**config.mk**
```make
export PLATFORM = ihp-sg13g2
export DESIGN_NAME = fetch_sequencer_flat
export DESIGN_NICKNAME = d
export VERILOG_FILES = /design/src/rtl/fetch_sequencer_if.sv /design/src/rtl/fetch_sequencer.sv /design/src/flat_wrapper.sv
export SDC_FILE = /design/constraint.sdc
export NUM_CORES = 1
export LEC_CHECK = 0
export CELL_PAD_IN_SITES_DETAIL_PLACEMENT = 0
export CELL_PAD_IN_SITES_GLOBAL_PLACEMENT = 1
export CORE_MARGIN = 24
export CORE_UTILIZATION = 30
export DETAILED_ROUTE_END_ITERATION = 8
export DONT_BUFFER_PORTS = 1
export GPL_TIMING_DRIVEN = 0
export PLACE_DENSITY_LB_ADDON = 0.2
export SLEW_MARGIN = 0
export SYNTH_ARGS = -nofsm -noshare
export SYNTH_HDL_FRONTEND = slang
export SYNTH_SLANG_ARGS = --single-unit
```
**constraint.sdc**
```tcl
create_clock -name clock -period 4.3 [get_ports clock]
set_input_delay 0.43 -clock clock [delete_from_list [all_inputs] [get_ports clock]]
set_output_delay 0.43 -clock clock [all_outputs]
set_load 0.005 [all_outputs]
```
**src/rtl/fetch_sequencer_if.sv**
```systemverilog
// Load port, instruction-memory port and datapath fetch handshake for fetch_sequencer.
// The master modport is the sequencer's view; slave is the datapath/memory side.
interface fetch_sequencer_if #(
    parameter int unsigned ADDR_W = 5
);
    logic              start;
    logic              loadValid;
    logic [ADDR_W-1:0] loadAddr;
    logic [31:0]       loadData;
    logic              loadReady;
    logic              stall;
    logic              branchTaken;
    logic [31:0]       branchTarget;
    logic [31:0]       memPC;
    logic [31:0]       memRdata;
    logic              memWrite;
    logic [ADDR_W-1:0] memWaddr;
    logic [31:0]       memWdata;
    logic [31:0]       instr;
    logic [31:0]       instrPC;
    logic              instrValid;
    logic              halted;
    logic              error;

    modport master (
        input  start, loadValid, loadAddr, loadData, stall, branchTaken, branchTarget, memRdata,
        output loadReady, memPC, memWrite, memWaddr, memWdata, instr, instrPC, instrValid,
               halted, error
    );

    modport slave (
        output start, loadValid, loadAddr, loadData, stall, branchTaken, branchTarget, memRdata,
        input  loadReady, memPC, memWrite, memWaddr, memWdata, instr, instrPC, instrValid,
               halted, error
    );
endinterface

```
**src/rtl/fetch_sequencer.sv**
```systemverilog
// Program-counter owner for the single-cycle RISC-V datapath: loads instruction memory,
// then fetches one word per cycle with stall, branch redirect and halt detection.
module fetch_sequencer #(
    parameter int unsigned DEPTH    = 32,
    parameter int unsigned ADDR_W   = 5,
    parameter logic [31:0] RESET_PC = 32'h0
) (
    input logic            clock,
    input logic            reset,
    fetch_sequencer_if.master bus
);
    // state | meaning
    // IDLE  | after reset; program load allowed, waiting for start
    // FETCH | one instruction per cycle from memory at pc
    // HALT  | stopped on zero word or end of memory; load allowed
    // ERROR | misaligned branch target seen; waiting for start
    typedef enum logic [1:0] {IDLE, FETCH, HALT, ERROR} state_t;

    localparam logic [29:0] END_WORD = 30'(DEPTH);

    state_t            state;
    logic [31:0]       pc;
    logic [31:0]       instr_q;
    logic [31:0]       instr_pc_q;
    logic              instr_valid_q;
    logic              halted_q;
    logic              error_q;
    logic [ADDR_W-1:0] waddr;

    assign bus.loadReady  = reset && (state == IDLE || state == HALT);
    assign bus.memWrite   = bus.loadValid && bus.loadReady;
    assign waddr          = bus.loadAddr;
    assign bus.memWaddr   = waddr;
    assign bus.memWdata   = bus.loadData;
    assign bus.memPC      = pc;
    assign bus.instr      = instr_q;
    assign bus.instrPC    = instr_pc_q;
    assign bus.instrValid = instr_valid_q;
    assign bus.halted     = halted_q;
    assign bus.error      = error_q;

    always_ff @(posedge clock or negedge reset) begin
        if (!reset) begin
            state         <= IDLE;
            pc            <= RESET_PC;
            instr_q       <= 32'h0;
            instr_pc_q    <= 32'h0;
            instr_valid_q <= 1'b0;
            halted_q      <= 1'b0;
            error_q       <= 1'b0;
        end else begin
            case (state)
                FETCH: begin
                    if (bus.branchTaken) begin
                        // a redirect always flushes, even when the datapath is stalled
                        instr_valid_q <= 1'b0;
                        if (bus.branchTarget[1:0] == 2'b00) begin
                            pc <= bus.branchTarget;
                        end else begin
                            error_q <= 1'b1;
                            state   <= ERROR;
                        end
                    end else if (bus.stall) begin
                        pc <= pc;
                    end else if (pc[31:2] >= END_WORD || bus.memRdata == 32'h0) begin
                        // pc stays on the stopping address so memPC shows where fetch ended
                        instr_valid_q <= 1'b0;
                        halted_q      <= 1'b1;
                        state         <= HALT;
                    end else begin
                        instr_q       <= bus.memRdata;
                        instr_pc_q    <= pc;
                        instr_valid_q <= 1'b1;
                        pc            <= pc + 32'd4;
                    end
                end
                default: begin
                    if (bus.start) begin
                        pc       <= RESET_PC;
                        halted_q <= 1'b0;
                        error_q  <= 1'b0;
                        state    <= FETCH;
                    end
                end
            endcase
        end
    end
endmodule

```
**src/flat_wrapper.sv**
```systemverilog
// flat-port wrapper written by rule: the top's interface ports become plain ports
module fetch_sequencer_flat 
#(
    parameter int unsigned DEPTH    = 32,
    parameter int unsigned ADDR_W   = 5,
    parameter logic [31:0] RESET_PC = 32'h0
)
  (clock, reset, bus_start, bus_loadValid, bus_loadAddr, bus_loadData, bus_stall, bus_branchTaken, bus_branchTarget, bus_memRdata, bus_loadReady, bus_memPC, bus_memWrite, bus_memWaddr, bus_memWdata, bus_instr, bus_instrPC, bus_instrValid, bus_halted, bus_error);
  fetch_sequencer_if #(.ADDR_W(ADDR_W)) bus_i ();
  input logic clock;
  input logic reset;
  input wire logic [$bits(bus_i.start)-1:0] bus_start;
  input wire logic [$bits(bus_i.loadValid)-1:0] bus_loadValid;
  input wire logic [$bits(bus_i.loadAddr)-1:0] bus_loadAddr;
  input wire logic [$bits(bus_i.loadData)-1:0] bus_loadData;
  input wire logic [$bits(bus_i.stall)-1:0] bus_stall;
  input wire logic [$bits(bus_i.branchTaken)-1:0] bus_branchTaken;
  input wire logic [$bits(bus_i.branchTarget)-1:0] bus_branchTarget;
  input wire logic [$bits(bus_i.memRdata)-1:0] bus_memRdata;
  output wire logic [$bits(bus_i.loadReady)-1:0] bus_loadReady;
  output wire logic [$bits(bus_i.memPC)-1:0] bus_memPC;
  output wire logic [$bits(bus_i.memWrite)-1:0] bus_memWrite;
  output wire logic [$bits(bus_i.memWaddr)-1:0] bus_memWaddr;
  output wire logic [$bits(bus_i.memWdata)-1:0] bus_memWdata;
  output wire logic [$bits(bus_i.instr)-1:0] bus_instr;
  output wire logic [$bits(bus_i.instrPC)-1:0] bus_instrPC;
  output wire logic [$bits(bus_i.instrValid)-1:0] bus_instrValid;
  output wire logic [$bits(bus_i.halted)-1:0] bus_halted;
  output wire logic [$bits(bus_i.error)-1:0] bus_error;
  assign bus_i.start = bus_start;
  assign bus_i.loadValid = bus_loadValid;
  assign bus_i.loadAddr = bus_loadAddr;
  assign bus_i.loadData = bus_loadData;
  assign bus_i.stall = bus_stall;
  assign bus_i.branchTaken = bus_branchTaken;
  assign bus_i.branchTarget = bus_branchTarget;
  assign bus_i.memRdata = bus_memRdata;
  assign bus_loadReady = bus_i.loadReady;
  assign bus_memPC = bus_i.memPC;
  assign bus_memWrite = bus_i.memWrite;
  assign bus_memWaddr = bus_i.memWaddr;
  assign bus_memWdata = bus_i.memWdata;
  assign bus_instr = bus_i.instr;
  assign bus_instrPC = bus_i.instrPC;
  assign bus_instrValid = bus_i.instrValid;
  assign bus_halted = bus_i.halted;
  assign bus_error = bus_i.error;
  fetch_sequencer #(.DEPTH(DEPTH), .ADDR_W(ADDR_W), .RESET_PC(RESET_PC)) u_core (.clock(clock), .reset(reset), .bus(bus_i));
endmodule
```
**ihp-sg13g2_excerpts/config.mk**
```make
# Some lines of ihp-sg13g2/config.mk
# A value set with ?= is a default, which the design's own settings replace.
export DONT_USE_CELLS += \
sg13g2_lgcp_1 \
sg13g2_sighold \
sg13g2_slgcp_1 \
sg13g2_dfrbp_2
export CORE_MARGIN ?= 17.5
export PLACE_DENSITY ?= 0.65
export MIN_ROUTING_LAYER    ?= Metal2
export MAX_ROUTING_LAYER    ?= Metal5
```
**ihp-sg13g2_excerpts/tech.lef**
```lef
# Some lines of ihp-sg13g2/lef/sg13g2_tech.lef
LAYER Metal1
  TYPE ROUTING ;
  DIRECTION HORIZONTAL ;
  PITCH 0.42 ;
  WIDTH 0.16 ;
END Metal1
LAYER Metal2
  TYPE ROUTING ;
  DIRECTION VERTICAL ;
  PITCH 0.48 ;
  WIDTH 0.20 ;
END Metal2
LAYER Metal3
  TYPE ROUTING ;
  DIRECTION HORIZONTAL ;
  PITCH 0.42 ;
  WIDTH 0.20 ;
END Metal3
LAYER Metal4
  TYPE ROUTING ;
  DIRECTION VERTICAL ;
  PITCH 0.48 ;
  WIDTH 0.20 ;
END Metal4
LAYER Metal5
  TYPE ROUTING ;
  DIRECTION HORIZONTAL ;
  PITCH 0.42 ;
  WIDTH 0.20 ;
END Metal5
# Some lines of ihp-sg13g2/lef/sg13g2_stdcell.lef
SITE CoreSite
  CLASS CORE ;
  SIZE 0.48 BY 3.78 ;
END CoreSite
```
**ihp-sg13g2_excerpts/setRC.tcl**
```tcl
# Some lines of ihp-sg13g2/setRC.tcl
# kohm/um and pF/um, for estimates until the routed wires are extracted.
set_layer_rc -layer Metal2 -resistance 2.53519E-03 -capacitance 1.69121E-04
set_layer_rc -layer Metal3 -resistance 1.54329E-03 -capacitance 1.82832E-04
set_layer_rc -layer Metal4 -resistance 6.31424E-04 -capacitance 1.66454E-04
set_layer_rc -layer Metal5 -resistance 6.84051E-04 -capacitance 8.57431E-05
set_wire_rc -signal -resistance 2.07259E-03 -capacitance 1.73072E-04
set_wire_rc -clock -resistance 2.48603E-03 -capacitance 1.44812E-04
```
**ihp-sg13g2_excerpts/cells.lib**
```liberty
/* Excerpt of the cell library that the flow read, with its values unchanged. It holds, for a
   selection of cell families, the type with the most total area after synthesis (run 1). Some cells
   of the worst setup path after layout (run 1) are included. Some of that path's arcs have their
   delay table, in full. Where several tables fit an arc's edges, the slowest sets its delay; tables
   that set no delay on this path are left out. Other cells, attributes and tables are omitted. */
/* ihp-sg13g2/lib/sg13g2_stdcell_typ_1p20V_25C.lib */
library (sg13g2_stdcell_typ_1p20V_25C) {
  delay_model : table_lookup;
  capacitive_load_unit (1,pf);
  leakage_power_unit : "1pW";
  time_unit : "1ns";
  voltage_unit : "1V";
  input_threshold_pct_fall : 50;
  input_threshold_pct_rise : 50;
  nom_temperature : 25;
  nom_voltage : 1.2;
  output_threshold_pct_fall : 50;
  output_threshold_pct_rise : 50;
  slew_lower_threshold_pct_fall : 20;
  slew_lower_threshold_pct_rise : 20;
  slew_upper_threshold_pct_fall : 80;
  slew_upper_threshold_pct_rise : 80;
  operating_conditions (sg13g2_stdcell_typ_1p20V_25C) {
    process : 1;
    temperature : 25;
    voltage : 1.2;
  }
  lu_table_template (TIMING_DELAY_7x7ds1) {
    variable_1 : input_net_transition;
    variable_2 : total_output_net_capacitance;
  }
  cell (sg13g2_buf_1) {
    area : 7.2576;
    cell_leakage_power : 110.317;
    pin (X) {
      direction : "output";
      function : "A";
    }
    pin (A) {
      direction : "input";
      capacitance : 0.00226339;
    }
  }
  cell (sg13g2_buf_4) {
    area : 14.5152;
    pin (X) {
      direction : "output";
      function : "A";
      timing () {
        related_pin : "A";
        timing_sense : positive_unate;
        timing_type : combinational;
        cell_rise (TIMING_DELAY_7x7ds1) {
          index_1 ("0.0186, 0.0966, 0.174, 0.3294, 0.6408, 1.263, 2.5074");
          index_2 ("0.001, 0.0936, 0.156, 0.2592, 0.432, 0.72, 1.2");
          values ( \
            "0.0708627, 0.146472, 0.190494, 0.262318, 0.382614, 0.582578, 0.915767", \
            "0.112562, 0.189354, 0.233147, 0.305124, 0.425221, 0.625319, 0.958699", \
            "0.142069, 0.221334, 0.264958, 0.336668, 0.456993, 0.657009, 0.989728", \
            "0.186016, 0.270647, 0.313167, 0.384914, 0.504516, 0.704125, 1.03711", \
            "0.250398, 0.343617, 0.387176, 0.458528, 0.576566, 0.774763, 1.10751", \
            "0.343592, 0.452729, 0.497676, 0.567669, 0.685707, 0.882699, 1.21466", \
            "0.476174, 0.609273, 0.659483, 0.731131, 0.84833, 1.04444, 1.3752" \
          );
        }
      }
    }
    pin (A) {
      direction : "input";
      capacitance : 0.00370215;
    }
  }
  cell (sg13g2_dfrbpq_1) {
    area : 48.9888;
    cell_leakage_power : 510.516;
    pin (Q) {
      direction : "output";
      function : "IQ";
    }
    pin (CLK) {
      direction : "input";
      capacitance : 0.00276968;
    }
    pin (D) {
      direction : "input";
      capacitance : 0.00141962;
    }
    pin (RESET_B) {
      direction : "input";
      capacitance : 0.00508666;
    }
    ff (IQ,IQN) {
      clear : "RESET_B'";
      clocked_on : "CLK";
      next_state : "D";
    }
  }
  cell (sg13g2_mux2_1) {
    area : 18.144;
    cell_leakage_power : 246.339;
    pin (X) {
      direction : "output";
      function : "(!S*A0)+(S*A1)";
      timing () {
        related_pin : "S";
        timing_sense : negative_unate;
        timing_type : combinational;
        when : "(A0 * !A1)";
        cell_fall (TIMING_DELAY_7x7ds1) {
          index_1 ("0.0186, 0.0966, 0.174, 0.3294, 0.6408, 1.263, 2.5074");
          index_2 ("0.001, 0.0234, 0.039, 0.0648, 0.108, 0.18, 0.3");
          values ( \
            "0.138607, 0.204684, 0.240811, 0.299048, 0.395457, 0.555442, 0.821987", \
            "0.171992, 0.237997, 0.274246, 0.332492, 0.428918, 0.58914, 0.855724", \
            "0.193266, 0.259153, 0.295551, 0.353757, 0.450214, 0.610351, 0.876965", \
            "0.223782, 0.289763, 0.326061, 0.384371, 0.480781, 0.640974, 0.90745", \
            "0.268417, 0.334422, 0.370815, 0.429111, 0.525507, 0.685743, 0.952196", \
            "0.330238, 0.396961, 0.433315, 0.491585, 0.588106, 0.748273, 1.01484", \
            "0.412935, 0.481315, 0.517845, 0.576458, 0.672935, 0.833431, 1.0999" \
          );
        }
      }
    }
    pin (A0) {
      direction : "input";
      capacitance : 0.00278055;
    }
    pin (A1) {
      direction : "input";
      capacitance : 0.00288461;
    }
    pin (S) {
      direction : "input";
      capacitance : 0.00505031;
    }
  }
  cell (sg13g2_nor4_2) {
    area : 21.7728;
    pin (Y) {
      direction : "output";
      function : "!(A+B+C+D)";
      timing () {
        related_pin : "B";
        timing_sense : negative_unate;
        timing_type : combinational;
        cell_rise (TIMING_DELAY_7x7ds1) {
          index_1 ("0.0186, 0.0966, 0.174, 0.3294, 0.6408, 1.263, 2.5074");
          index_2 ("0.001, 0.0468, 0.078, 0.1296, 0.216, 0.36, 0.6");
          values ( \
            "0.106402, 0.381209, 0.565723, 0.870422, 1.38039, 2.23012, 3.64633", \
            "0.131772, 0.407908, 0.592791, 0.898184, 1.40872, 2.25888, 3.6756", \
            "0.148284, 0.429142, 0.614416, 0.91995, 1.43094, 2.28123, 3.69725", \
            "0.171035, 0.469407, 0.655678, 0.961455, 1.47611, 2.32276, 3.73989", \
            "0.198486, 0.541047, 0.735455, 1.04524, 1.55715, 2.40812, 3.82583", \
            "0.229612, 0.652975, 0.869757, 1.19948, 1.724, 2.5772, 3.99471", \
            "0.283305, 0.82364, 1.08197, 1.45514, 2.02385, 2.90841, 4.33699" \
          );
        }
      }
    }
    pin (A) {
      direction : "input";
      capacitance : 0.00575888;
    }
    pin (B) {
      direction : "input";
      capacitance : 0.00571716;
    }
    pin (C) {
      direction : "input";
      capacitance : 0.00567206;
    }
    pin (D) {
      direction : "input";
      capacitance : 0.00553397;
    }
  }
}
```
# Cells and area after synthesis (run 1), for the excerpt's cell types
[synth_cells_by_type] cell="dfrbpq_1" n=101 area_um2=4947.9
[synth_cells_by_type] cell="mux2_1" n=42 area_um2=762.0
[synth_cells_by_type] cell="buf_1" n=45 area_um2=326.6
[synth_cells_by_type] cell="nor4_2" n=1 area_um2=21.8
[synth_cells_by_type] cell="buf_4" n=1 area_um2=14.5
[synth_cells_by_type] cell="types not in the excerpt (20)" n=225 area_um2=1999.2
[synth_cells_by_type] cell="all cells" n=415 area_um2=8072.0

# Worst setup path after layout (run 1), arc by arc
# Extracted parasitics: loads include the wires, and delays are computed at the effective capacitance, not at the whole load.
[layout_path_start] path_kind="register -> register" launch_clock_arrival_ns=0.2982
[layout_path_arcs] cell="dfrbpq_1" arc="CLK -> Q" edges="rise -> fall" input_wire_delay_ns=0.0000 in_slew_ns=0.0303 fanout=6 output_load_pF=0.0356 arc_delay_ns=0.2415
[layout_path_arcs] cell="nor4_1" arc="A -> Y" edges="fall -> rise" input_wire_delay_ns=0.0004 in_slew_ns=0.1143 fanout=1 output_load_pF=0.0106 arc_delay_ns=0.2595
[layout_path_arcs] cell="and4_1" arc="D -> X" edges="rise -> rise" input_wire_delay_ns=0.0002 in_slew_ns=0.2301 fanout=1 output_load_pF=0.0144 arc_delay_ns=0.2503
[layout_path_arcs] cell="nand4_1" arc="A -> Y" edges="rise -> fall" input_wire_delay_ns=0.0003 in_slew_ns=0.0827 fanout=4 output_load_pF=0.0300 arc_delay_ns=0.3148
[layout_path_arcs] cell="nor4_2" arc="B -> Y" edges="fall -> rise" input_wire_delay_ns=0.0012 in_slew_ns=0.3560 fanout=3 output_load_pF=0.0221 arc_delay_ns=0.3121
[layout_path_arcs] cell="buf_4" arc="A -> X" edges="rise -> rise" input_wire_delay_ns=0.0006 in_slew_ns=0.2555 fanout=3 output_load_pF=0.0305 arc_delay_ns=0.1910
[layout_path_arcs] cell="buf_1" arc="A -> X" edges="rise -> rise" input_wire_delay_ns=0.0002 in_slew_ns=0.0548 fanout=8 output_load_pF=0.0735 arc_delay_ns=0.2699
[layout_path_arcs] cell="buf_8" arc="A -> X" edges="rise -> rise" input_wire_delay_ns=0.0006 in_slew_ns=0.3023 fanout=3 output_load_pF=0.0188 arc_delay_ns=0.1552
[layout_path_arcs] cell="buf_1" arc="A -> X" edges="rise -> rise" input_wire_delay_ns=0.0001 in_slew_ns=0.0361 fanout=8 output_load_pF=0.0663 arc_delay_ns=0.2417
[layout_path_arcs] cell="mux2_1" arc="S -> X" edges="rise -> fall" input_wire_delay_ns=0.0008 in_slew_ns=0.2736 fanout=1 output_load_pF=0.0046 arc_delay_ns=0.2235
[layout_capture] arrival_time_ns=2.7620 t_required_ns=4.4800 path_slack_ns=1.7180

==> metrics, run 1 <==
status=finished with violations; failing checks=max-fanout violations; setup slack after layout=1720 ps; commonest non-fill, non-tap cells in the layout=101 x dfrbpq_1, 61 x buf_1, 42 x mux2_1, 35 x o21ai_1, 34 x inv_1; fraction of layout cells with a size suffix above 1=0.0588; Crit Path Class=reg2reg; final cell count without fillers=459; Fmax achieved=0.387 GHz; Die Width=212 um; area of the mapped netlist=0.00807 sq mm; drt initial violations=119; Hold-fix buffers, CTS=0; most common cell after layout, fill and taps aside=dfrbpq_1; Setup WS pre-CTS=1610 ps; Startpoint Class=flop; clock latency on the worst-skew pair=300 ps; Worst Hold Slack=208 ps; PD cells=344 mW/mm^2; period utilization=0.600; Final setup violation count=0; DRC=0; via count=3026; simple-gate portion of the synthesized area=0.144; post-synthesis sequential area ratio=0.613; row cnt=42; Slowest cell on crit path=nand4_1; Worst Hold End=u_core.bus.error; Hold Path Class=in2reg; Relative slew margins=0.803; crit path time final=2580 ps; Data arrival, critical path=2760 ps; fill count=1635; CTS tree=done; core area=0.0260 sq mm; R2R depth=9; postcts setup bufs=0; Syn-to-layout area delta=11.5%; post-synth cell types=25; max cap viols=0; main combinational cell family by area after synthesis=simple AND/OR/NAND/NOR gates; gpl congestion=0.662; Multi-input gate area=0.00256 sq mm; critical-path cell list=nor4_1, and4_1, nand4_1, nor4_2, buf_4, buf_1, buf_8, buf_1, mux2_1; Initial Util=0.311; global-route wire length before repair=30900 um; largest net degree at the start of global routing=103; RSZ-0062 raised after global routing=no; Synthesized Nets=522; Die Y=212 um; Die ar.=0.0450 sq mm; vias in the first global route=3329; cell mode on critical path=buf_1; Layout Utilization=0.346; startpoint of the worst hold path=bus_start; CTS Buf Count=17; Max FO, Critical Path=8; # resized after CTS=0; Worst-Margin Slew=494 ps; final antenna-violating net count=0; Clock Tree Buf Depth=2; multiplexer share of the synthesized area=0.0944; worst r2r src=u_core.bus.memPC[7]; max-slew violations=0; nets=557; Cells after Synth=415; htree depth=4; slowest stage delay, CP=310 ps; DP HPWL=18000 um; FF-to-FF setup slack=1720 ps; post-synth top area share=0.613; compound-gate portion of the synthesized area=0.0780; Via density=6.59; register bit total from synthesis=101; max-fanout violation count=1; Hold Crit Depth=1; xor/xnor share of the synthesized area=0; DR WL/cell=48.2 um; synth warn=1; Req. time, crit path=4480 ps; Setup TNS Final=0 ps; dominant cell type by area after synthesis=dfrbpq_1; Tap Cells=0; PortBufs=0; WL final=22100 um; Syn Area/Cell=19.5 sq um; TritonCTS Sinks=101; total area of sequential cells=0.00495 sq mm; GR Util All Layers=0.0651; clk_skew=3.67 ps; capturing point of the worst reg2reg path=u_core.bus.instr[2]; leakage=1.11 uW; CP Capture Type=flop; Worst VDD drop=1.70 mV; antenna violations before repair=0; IO Count=245; placed insts=431; Reg clk slew, reported paths=30 ps; Overflow after GRT=0; drt pass-1 iters=4; Fin. Hold Viols=0; root buf cell=buf_8; top cells by area, synth=dfrbpq_1 61%, mux2_1 9.4%, buf_1 4.0%; n_diodes=0
[state kept, by name (all words and copies together), names as in the netlist]
signal                 count
u_core.bus.instrPC        32
u_core.bus.instr          32
u_core.bus.memPC          32
u_core.state               2
u_core.bus.error           1
u_core.bus.halted          1
u_core.bus.instrValid      1
[Yosys cell counts (all sizes together)]
| master | number |
|---|---|
| nand3b | 2 |
| a221oi | 1 |
| buf | 54 |
| nand4 | 5 |
| nor2 | 21 |
| dfrbpq | 101 |
| and4 | 3 |
| or2 | 3 |
| a22oi | 8 |
| nor2b | 32 |
| inv | 23 |
| nand3 | 3 |
| a21o | 3 |
| a21oi | 19 |
| nor3 | 8 |
| o21ai | 35 |
| nand2b | 5 |
| nand2 | 23 |
| mux2 | 42 |
| and2 | 7 |
| nor4 | 17 |
[critical path, delay by kind of cell (launching register included)]
family,cells,cell delay [ps]
simple gates,4,1130
flops,1,240
buf+inv,4,860
mux,1,220
[power breakdown]
part	total (uW)	internal, uW	switching (uW)
sequential	1810	1630	177
clock	854	565	288
combinational	426	202	224
[area by class of cell]
class | instances | share of cell area
sequential | 101 | 0.550
multi-input combinational | 237 | 0.284
clock buffer | 17 | 0.0833
buffer | 54 | 0.0492
inverter | 23 | 0.0139
timing repair buffer | 16 | 0.0129
clock inverter | 11 | 0.00665
[metal layers]
metal / global-route usage / vias up / wire length (um)
Metal1: - / 1542 / -
Metal2: 0.141 / 1475 / 10600
Metal3: 0.120 / 9 / 11500
Metal4: 0 / 0 / 77
Metal5: 0 / - / 0
[worst max path at each step]
stage	cells after the start	endpoint	from
detailed placement	9	u_core.bus.instr[2]	u_core.bus.memPC[7]
global route	9	u_core.bus.instrPC[3]	u_core.bus.memPC[7]
global placement	7	u_core.bus.instr[4]	u_core.bus.memPC[7]
floorplan	7	u_core.bus.instrPC[2]	u_core.bus.memPC[7]
finish	9	u_core.bus.instr[2]	u_core.bus.memPC[7]
CTS	9	u_core.bus.instrPC[6]	u_core.bus.memPC[7]
[per-stage QoR]
stage               area [sq um]  total power [uW]
finish                      9000              3090
global route                9000              3240
CTS                         9000              3130
detailed placement          8190              2270
global placement            8070              2250
floorplan                   8070              2060
[cell families after synthesis]
family | count (synthesis)
compound gates | 66
mux | 42
simple gates | 129
buf+inv | 77
flops | 101
Note: power is estimated with default switching activity, not from simulation.
==> run 2, diff against run 1 <==
==> constraint.sdc (replaced) <==
create_clock -name clock -period 2.49 [get_ports clock]
set_input_delay 0.249 -clock clock [delete_from_list [all_inputs] [get_ports clock]]
set_output_delay 0.249 -clock clock [all_outputs]
set_load 0.005 [all_outputs]
==> run 2 against run 1 <==
  * The run still ends with max-fanout violations unresolved
  * Highest routed layer unchanged
  * Utilization increased by 0.098 points
  * Final cell count increased by 0.44%
  * Final area increased by 0.28%
  * Sequential share of layout area decreased by 0.15 points
  * Die area unchanged
  * Count of clock-buffer cells in the layout unchanged
  * Setup slack got worse by 1500 ps
  * Critical path depth increased by 1
  * Critical endpoint is now u_core.bus.instr[8]
  * Hold slack got worse by 180 ps
  * Combinational power increased by 77%
  * Non-clock buffer count increased by 2
==> metrics, run 2 (synthesized netlist as in run 1, its figures left out) <==
capturing point of the worst reg2reg path=u_core.bus.instr[8]; status=finished with violations; failing checks=max-fanout violations; PortBufs=0; Slowest cell on crit path=nor4_1; RSZ-0062 raised after global routing=no; Clock Tree Buf Depth=2; htree depth=4; Req. time, crit path=2670 ps; leakage=1.11 uW; Die Width=212 um; WL final=22200 um; Worst Hold Slack=26.0 ps; DP HPWL=18000 um; cell mode on critical path=buf_4; Layout Utilization=0.347; FF-to-FF setup slack=270 ps; Worst Hold End=u_core.bus.error; root buf cell=buf_8; Worst Setup SP=u_core.bus.memPC[7]; drt pass-1 iters=4; most common cell after layout, fill and taps aside=dfrbpq_1; final antenna-violating net count=0; crit path time final=2220 ps; clock latency on the worst-skew pair=300 ps; Data arrival, critical path=2400 ps; worst r2r src=u_core.bus.memPC[7]; Hold Crit Depth=1; Via density=6.63; GR Util All Layers=0.0652; delay-heaviest family, CP=simple AND/OR/NAND/NOR gates; Startpoint Class=flop; global-route wire length before repair=30900 um; Tap Cells=0; startpoint of the worst hold path=bus_start; Overflow after GRT=0; Die ar.=0.0450 sq mm; IO Count=245; drt initial violations=140; vias in the first global route=3340; antenna violations before repair=0; row cnt=42; routed wl Metal4=29 um; Hold-fix buffers, CTS=0; fraction of layout cells with a size suffix above 1=0.0651; period utilization=0.893; slowest stage delay, CP=260 ps; nets=559; TritonCTS Sinks=101; Reg clk slew, reported paths=30 ps; Max FO, Critical Path=8; CTS Buf Count=17; Crit Path Class=reg2reg; CTS tree=done; core area=0.0260 sq mm; largest net degree at the start of global routing=103; Relative slew margins=0.805; Setup TNS Final=0 ps; commonest non-fill, non-tap cells in the layout=101 x dfrbpq_1, 60 x buf_1, 42 x mux2_1, 35 x o21ai_1, 34 x inv_1; R2R depth=10; WL Metal2=10600 um; Initial Util=0.311; via count=3055; clk_skew=3.98 ps; CP Capture Type=flop; PD cells=594 mW/mm^2; Fin. Hold Viols=0; n_diodes=0; gpl congestion=0.662; Fmax achieved=0.450 GHz; max-fanout violation count=1; final cell count without fillers=461; Syn-to-layout area delta=11.8%; CP bufs+invs=5; DRC=0; Hold Path Class=in2reg; fill count=1634; Final setup violation count=0; WL Metal3=11500 um; max-slew violations=0; Worst VDD drop=3.14 mV; Die Y=212 um; Worst-Margin Slew=489 ps; placed insts=431; critical-path cell list=nor4_1, and4_1, nand4_1, buf_4, nor4_2, buf_4, buf_2, buf_8, buf_1, mux2_1; DR WL/cell=48.1 um; max cap viols=0
## run 2: cell types whose count changed in the layout (fill, tap and decap cells not counted)
cell,change
buf_4,+1
buf_2,+2
buf_1,-1
## run 2: layout make-up
cell class / instances / area (sq um) / area share
flip-flops and latches: 101 / 4950 / 0.548
multi-input cells: 237 / 2560 / 0.283
clock buffers: 17 / 749 / 0.0830
plain buffers: 54 / 443 / 0.0491
repair buffers: 18 / 142 / 0.0157
inverters: 23 / 125 / 0.0139
clock inverters: 11 / 59.9 / 0.00664
## run 2: worst max-delay path by stage
stage,to,slack [ps],depth (start not counted)
6_report,u_core.bus.instr[8],270,10
5_1_grt,u_core.bus.instr[8],40,10
4_1_cts,u_core.bus.instrPC[6],140,10
3_5_place_dp,u_core.bus.instr[2],-200,9
3_3_place_gp,u_core.bus.instr[4],430,7
2_1_floorplan,u_core.bus.instrPC[2],1040,7
## run 2: per-stage QoR
stage,power [uW],cell area (sq um),setup slack [ps]
floorplan,3560,8070,1040
finish,5360,9020,268
global route,5610,9020,41.5
global placement,3880,8070,429
CTS,5420,9020,140
detailed placement,3920,8190,-204
## run 2: per-layer routing
| metal | global-route usage | vias to the layer above | part of all wire |
|---|---|---|---|
| Metal3 | 0.121 | 10 | 0.52 |
| Metal2 | 0.142 | 1499 | 0.48 |
| Metal5 | 0 | - | 0 |
| Metal1 | - | 1546 | - |
| Metal4 | 0 | 0 | 0.0013 |
## run 2: where the power goes
part | total, uW | switching (uW) | internal (uW)
Combinational | 754 | 393 | 361
Clock | 1470 | 498 | 975
Sequential | 3130 | 306 | 2820
## run 2: timing repair
action                     4_1_cts  5_1_grt
setup buffers                    2        0
setup endpoints to repair       16        5
resized for setup                1        1
==> run 3, diff against run 2 <==
==> constraint.sdc (replaced) <==
create_clock -name clock -period 2.1 [get_ports clock]
set_input_delay 0.21 -clock clock [delete_from_list [all_inputs] [get_ports clock]]
set_output_delay 0.21 -clock clock [all_outputs]
set_load 0.005 [all_outputs]
==> run 3 against run 2 <==
  * The flow still finishes with violations (max-fanout violations)
  * Total power grew 19%
  * Sequential share of layout area shrank 1.6 points
  * First-iteration DRC count shrank 14%
  * Final cell count grew 3.5%
  * Routed wire length grew 0.69%
  * Sequential power grew 19%
  * Combinational power grew 22%
==> metrics, run 3 (synthesized netlist as in run 1, its figures left out) <==
Final setup violation count=0; routed wl Metal4=80 um; Reg clk slew, reported paths=30 ps; Worst Hold Slack=11.1 ps; Hold Path Class=in2reg; DRC=0; Final Power=6390 uW; Relative slew margins=0.807; WL final=22300 um; CTS tree=done; Die Y=212 um; final antenna-violating net count=0; core area=0.0260 sq mm; WL Metal3=11500 um; antenna violations before repair=0; n_diodes=0; period utilization=0.942; vias in the first global route=3384; gpl congestion=0.662; htree depth=4; Worst-Margin Slew=485 ps; failing checks=max-fanout violations; IO Count=245; CTS Buf Count=17; Die Width=212 um; Fmax achieved=0.505 GHz; via count=3117; max cap viols=0; max-fanout violation count=1; PD cells=687 mW/mm^2; clk_skew=3.72 ps; Syn-to-layout area delta=15.1%; global-route wire length before repair=31300 um; Data arrival, critical path=2140 ps; clock latency on the worst-skew pair=300 ps; max-slew violations=0; placed insts=431; Tap Cells=0; Req. time, crit path=2260 ps; PortBufs=0; Layout Utilization=0.358; drt pass-1 iters=4; crit path time final=1980 ps; Initial Util=0.311; commonest non-fill, non-tap cells in the layout=100 x dfrbpq_1, 61 x buf_1, 42 x mux2_1, 35 x o21ai_1, 34 x inv_1; Max FO, Critical Path=8; most common cell after layout, fill and taps aside=dfrbpq_1; Overflow after GRT=0; root buf cell=buf_8; nets=575; Worst VDD drop=3.47 mV; Max Used Layer=Metal4; row cnt=42; fraction of layout cells with a size suffix above 1=0.0692; leakage=1.10 uW; Hold Crit Depth=2; DR WL/cell=46.8 um; Fin. Hold Viols=0; TritonCTS Sinks=101; Clock Tree Buf Depth=2; largest net degree at the start of global routing=103; status=finished with violations; Via density=6.53; GR Util All Layers=0.0658; DP HPWL=18000 um; Die ar.=0.0450 sq mm; RSZ-0062 raised after global routing=yes; final cell count without fillers=477; FF-to-FF setup slack=120 ps; drt initial violations=120; R2R depth=10; Setup TNS Final=0 ps; WL Metal2=10800 um; Startpoint Class=flop; CP Capture Type=flop; Crit Path Class=reg2reg
run 3: repair_timing:
action                                 4_1_cts  5_1_grt
endpoints found under the hold margin       13        1
setup buffers                                2        2
pin swaps                                    0        1
hold buffers                                13        1
setup endpoints to repair                   75       38
resized for setup                            5        2
run 3: stage by stage:
stage | cell area [sq um] | setup WS, ps
3_3_place_gp | 8070 | 38.9
5_1_grt | 9290 | -43.3
6_report | 9290 | 121
2_1_floorplan | 8070 | 653
3_5_place_dp | 8190 | -594
4_1_cts | 9250 | 7.62
run 3: worst max-delay path, cell delays in order (launching register included):
cell	delay [ps]
dfrbpq_1	250
nor4_2	200
and4_1	230
nand4_1	110
buf_4	120
buf_1	90
o21ai_1	130
buf_2	130
buf_1	180
nand2_1	270
o21ai_1	150
run 3: cell type report:
class / instances / area, sq um
clock inverters: 11 / 59.9
inverters: 23 / 125
clock buffers: 17 / 749
flip-flops and latches: 101 / 4950
repair buffers: 34 / 397
multi-input cells: 237 / 2570
plain buffers: 54 / 443
fillers: 1618 / 16700
run 3: path summary, 6_finish.rpt:
kind	from	end
setup / recovery	u_core.bus.memPC[8]	u_core.bus.memPC[10]
hold / removal	bus_branchTarget[2]	u_core.bus.memPC[2]
setup reg to reg	u_core.bus.memPC[8]	u_core.bus.memPC[10]
hold reg to reg	u_core.bus.instrPC[12]	u_core.bus.instrPC[12]
max in group asynchronous	reset	u_core.bus.instrPC[7]
min in group asynchronous	reset	u_core.bus.memPC[28]
run 3: metal layers:
layer   vias up  GRT usage
Metal5        -          0
Metal2     1524      0.144
Metal3       16      0.121
Metal4        0          0
Metal1     1577          -
run 3: power breakdown:
group | internal, uW | switching [uW]
registers | 3350 | 367
clock network | 1160 | 592
logic | 449 | 472
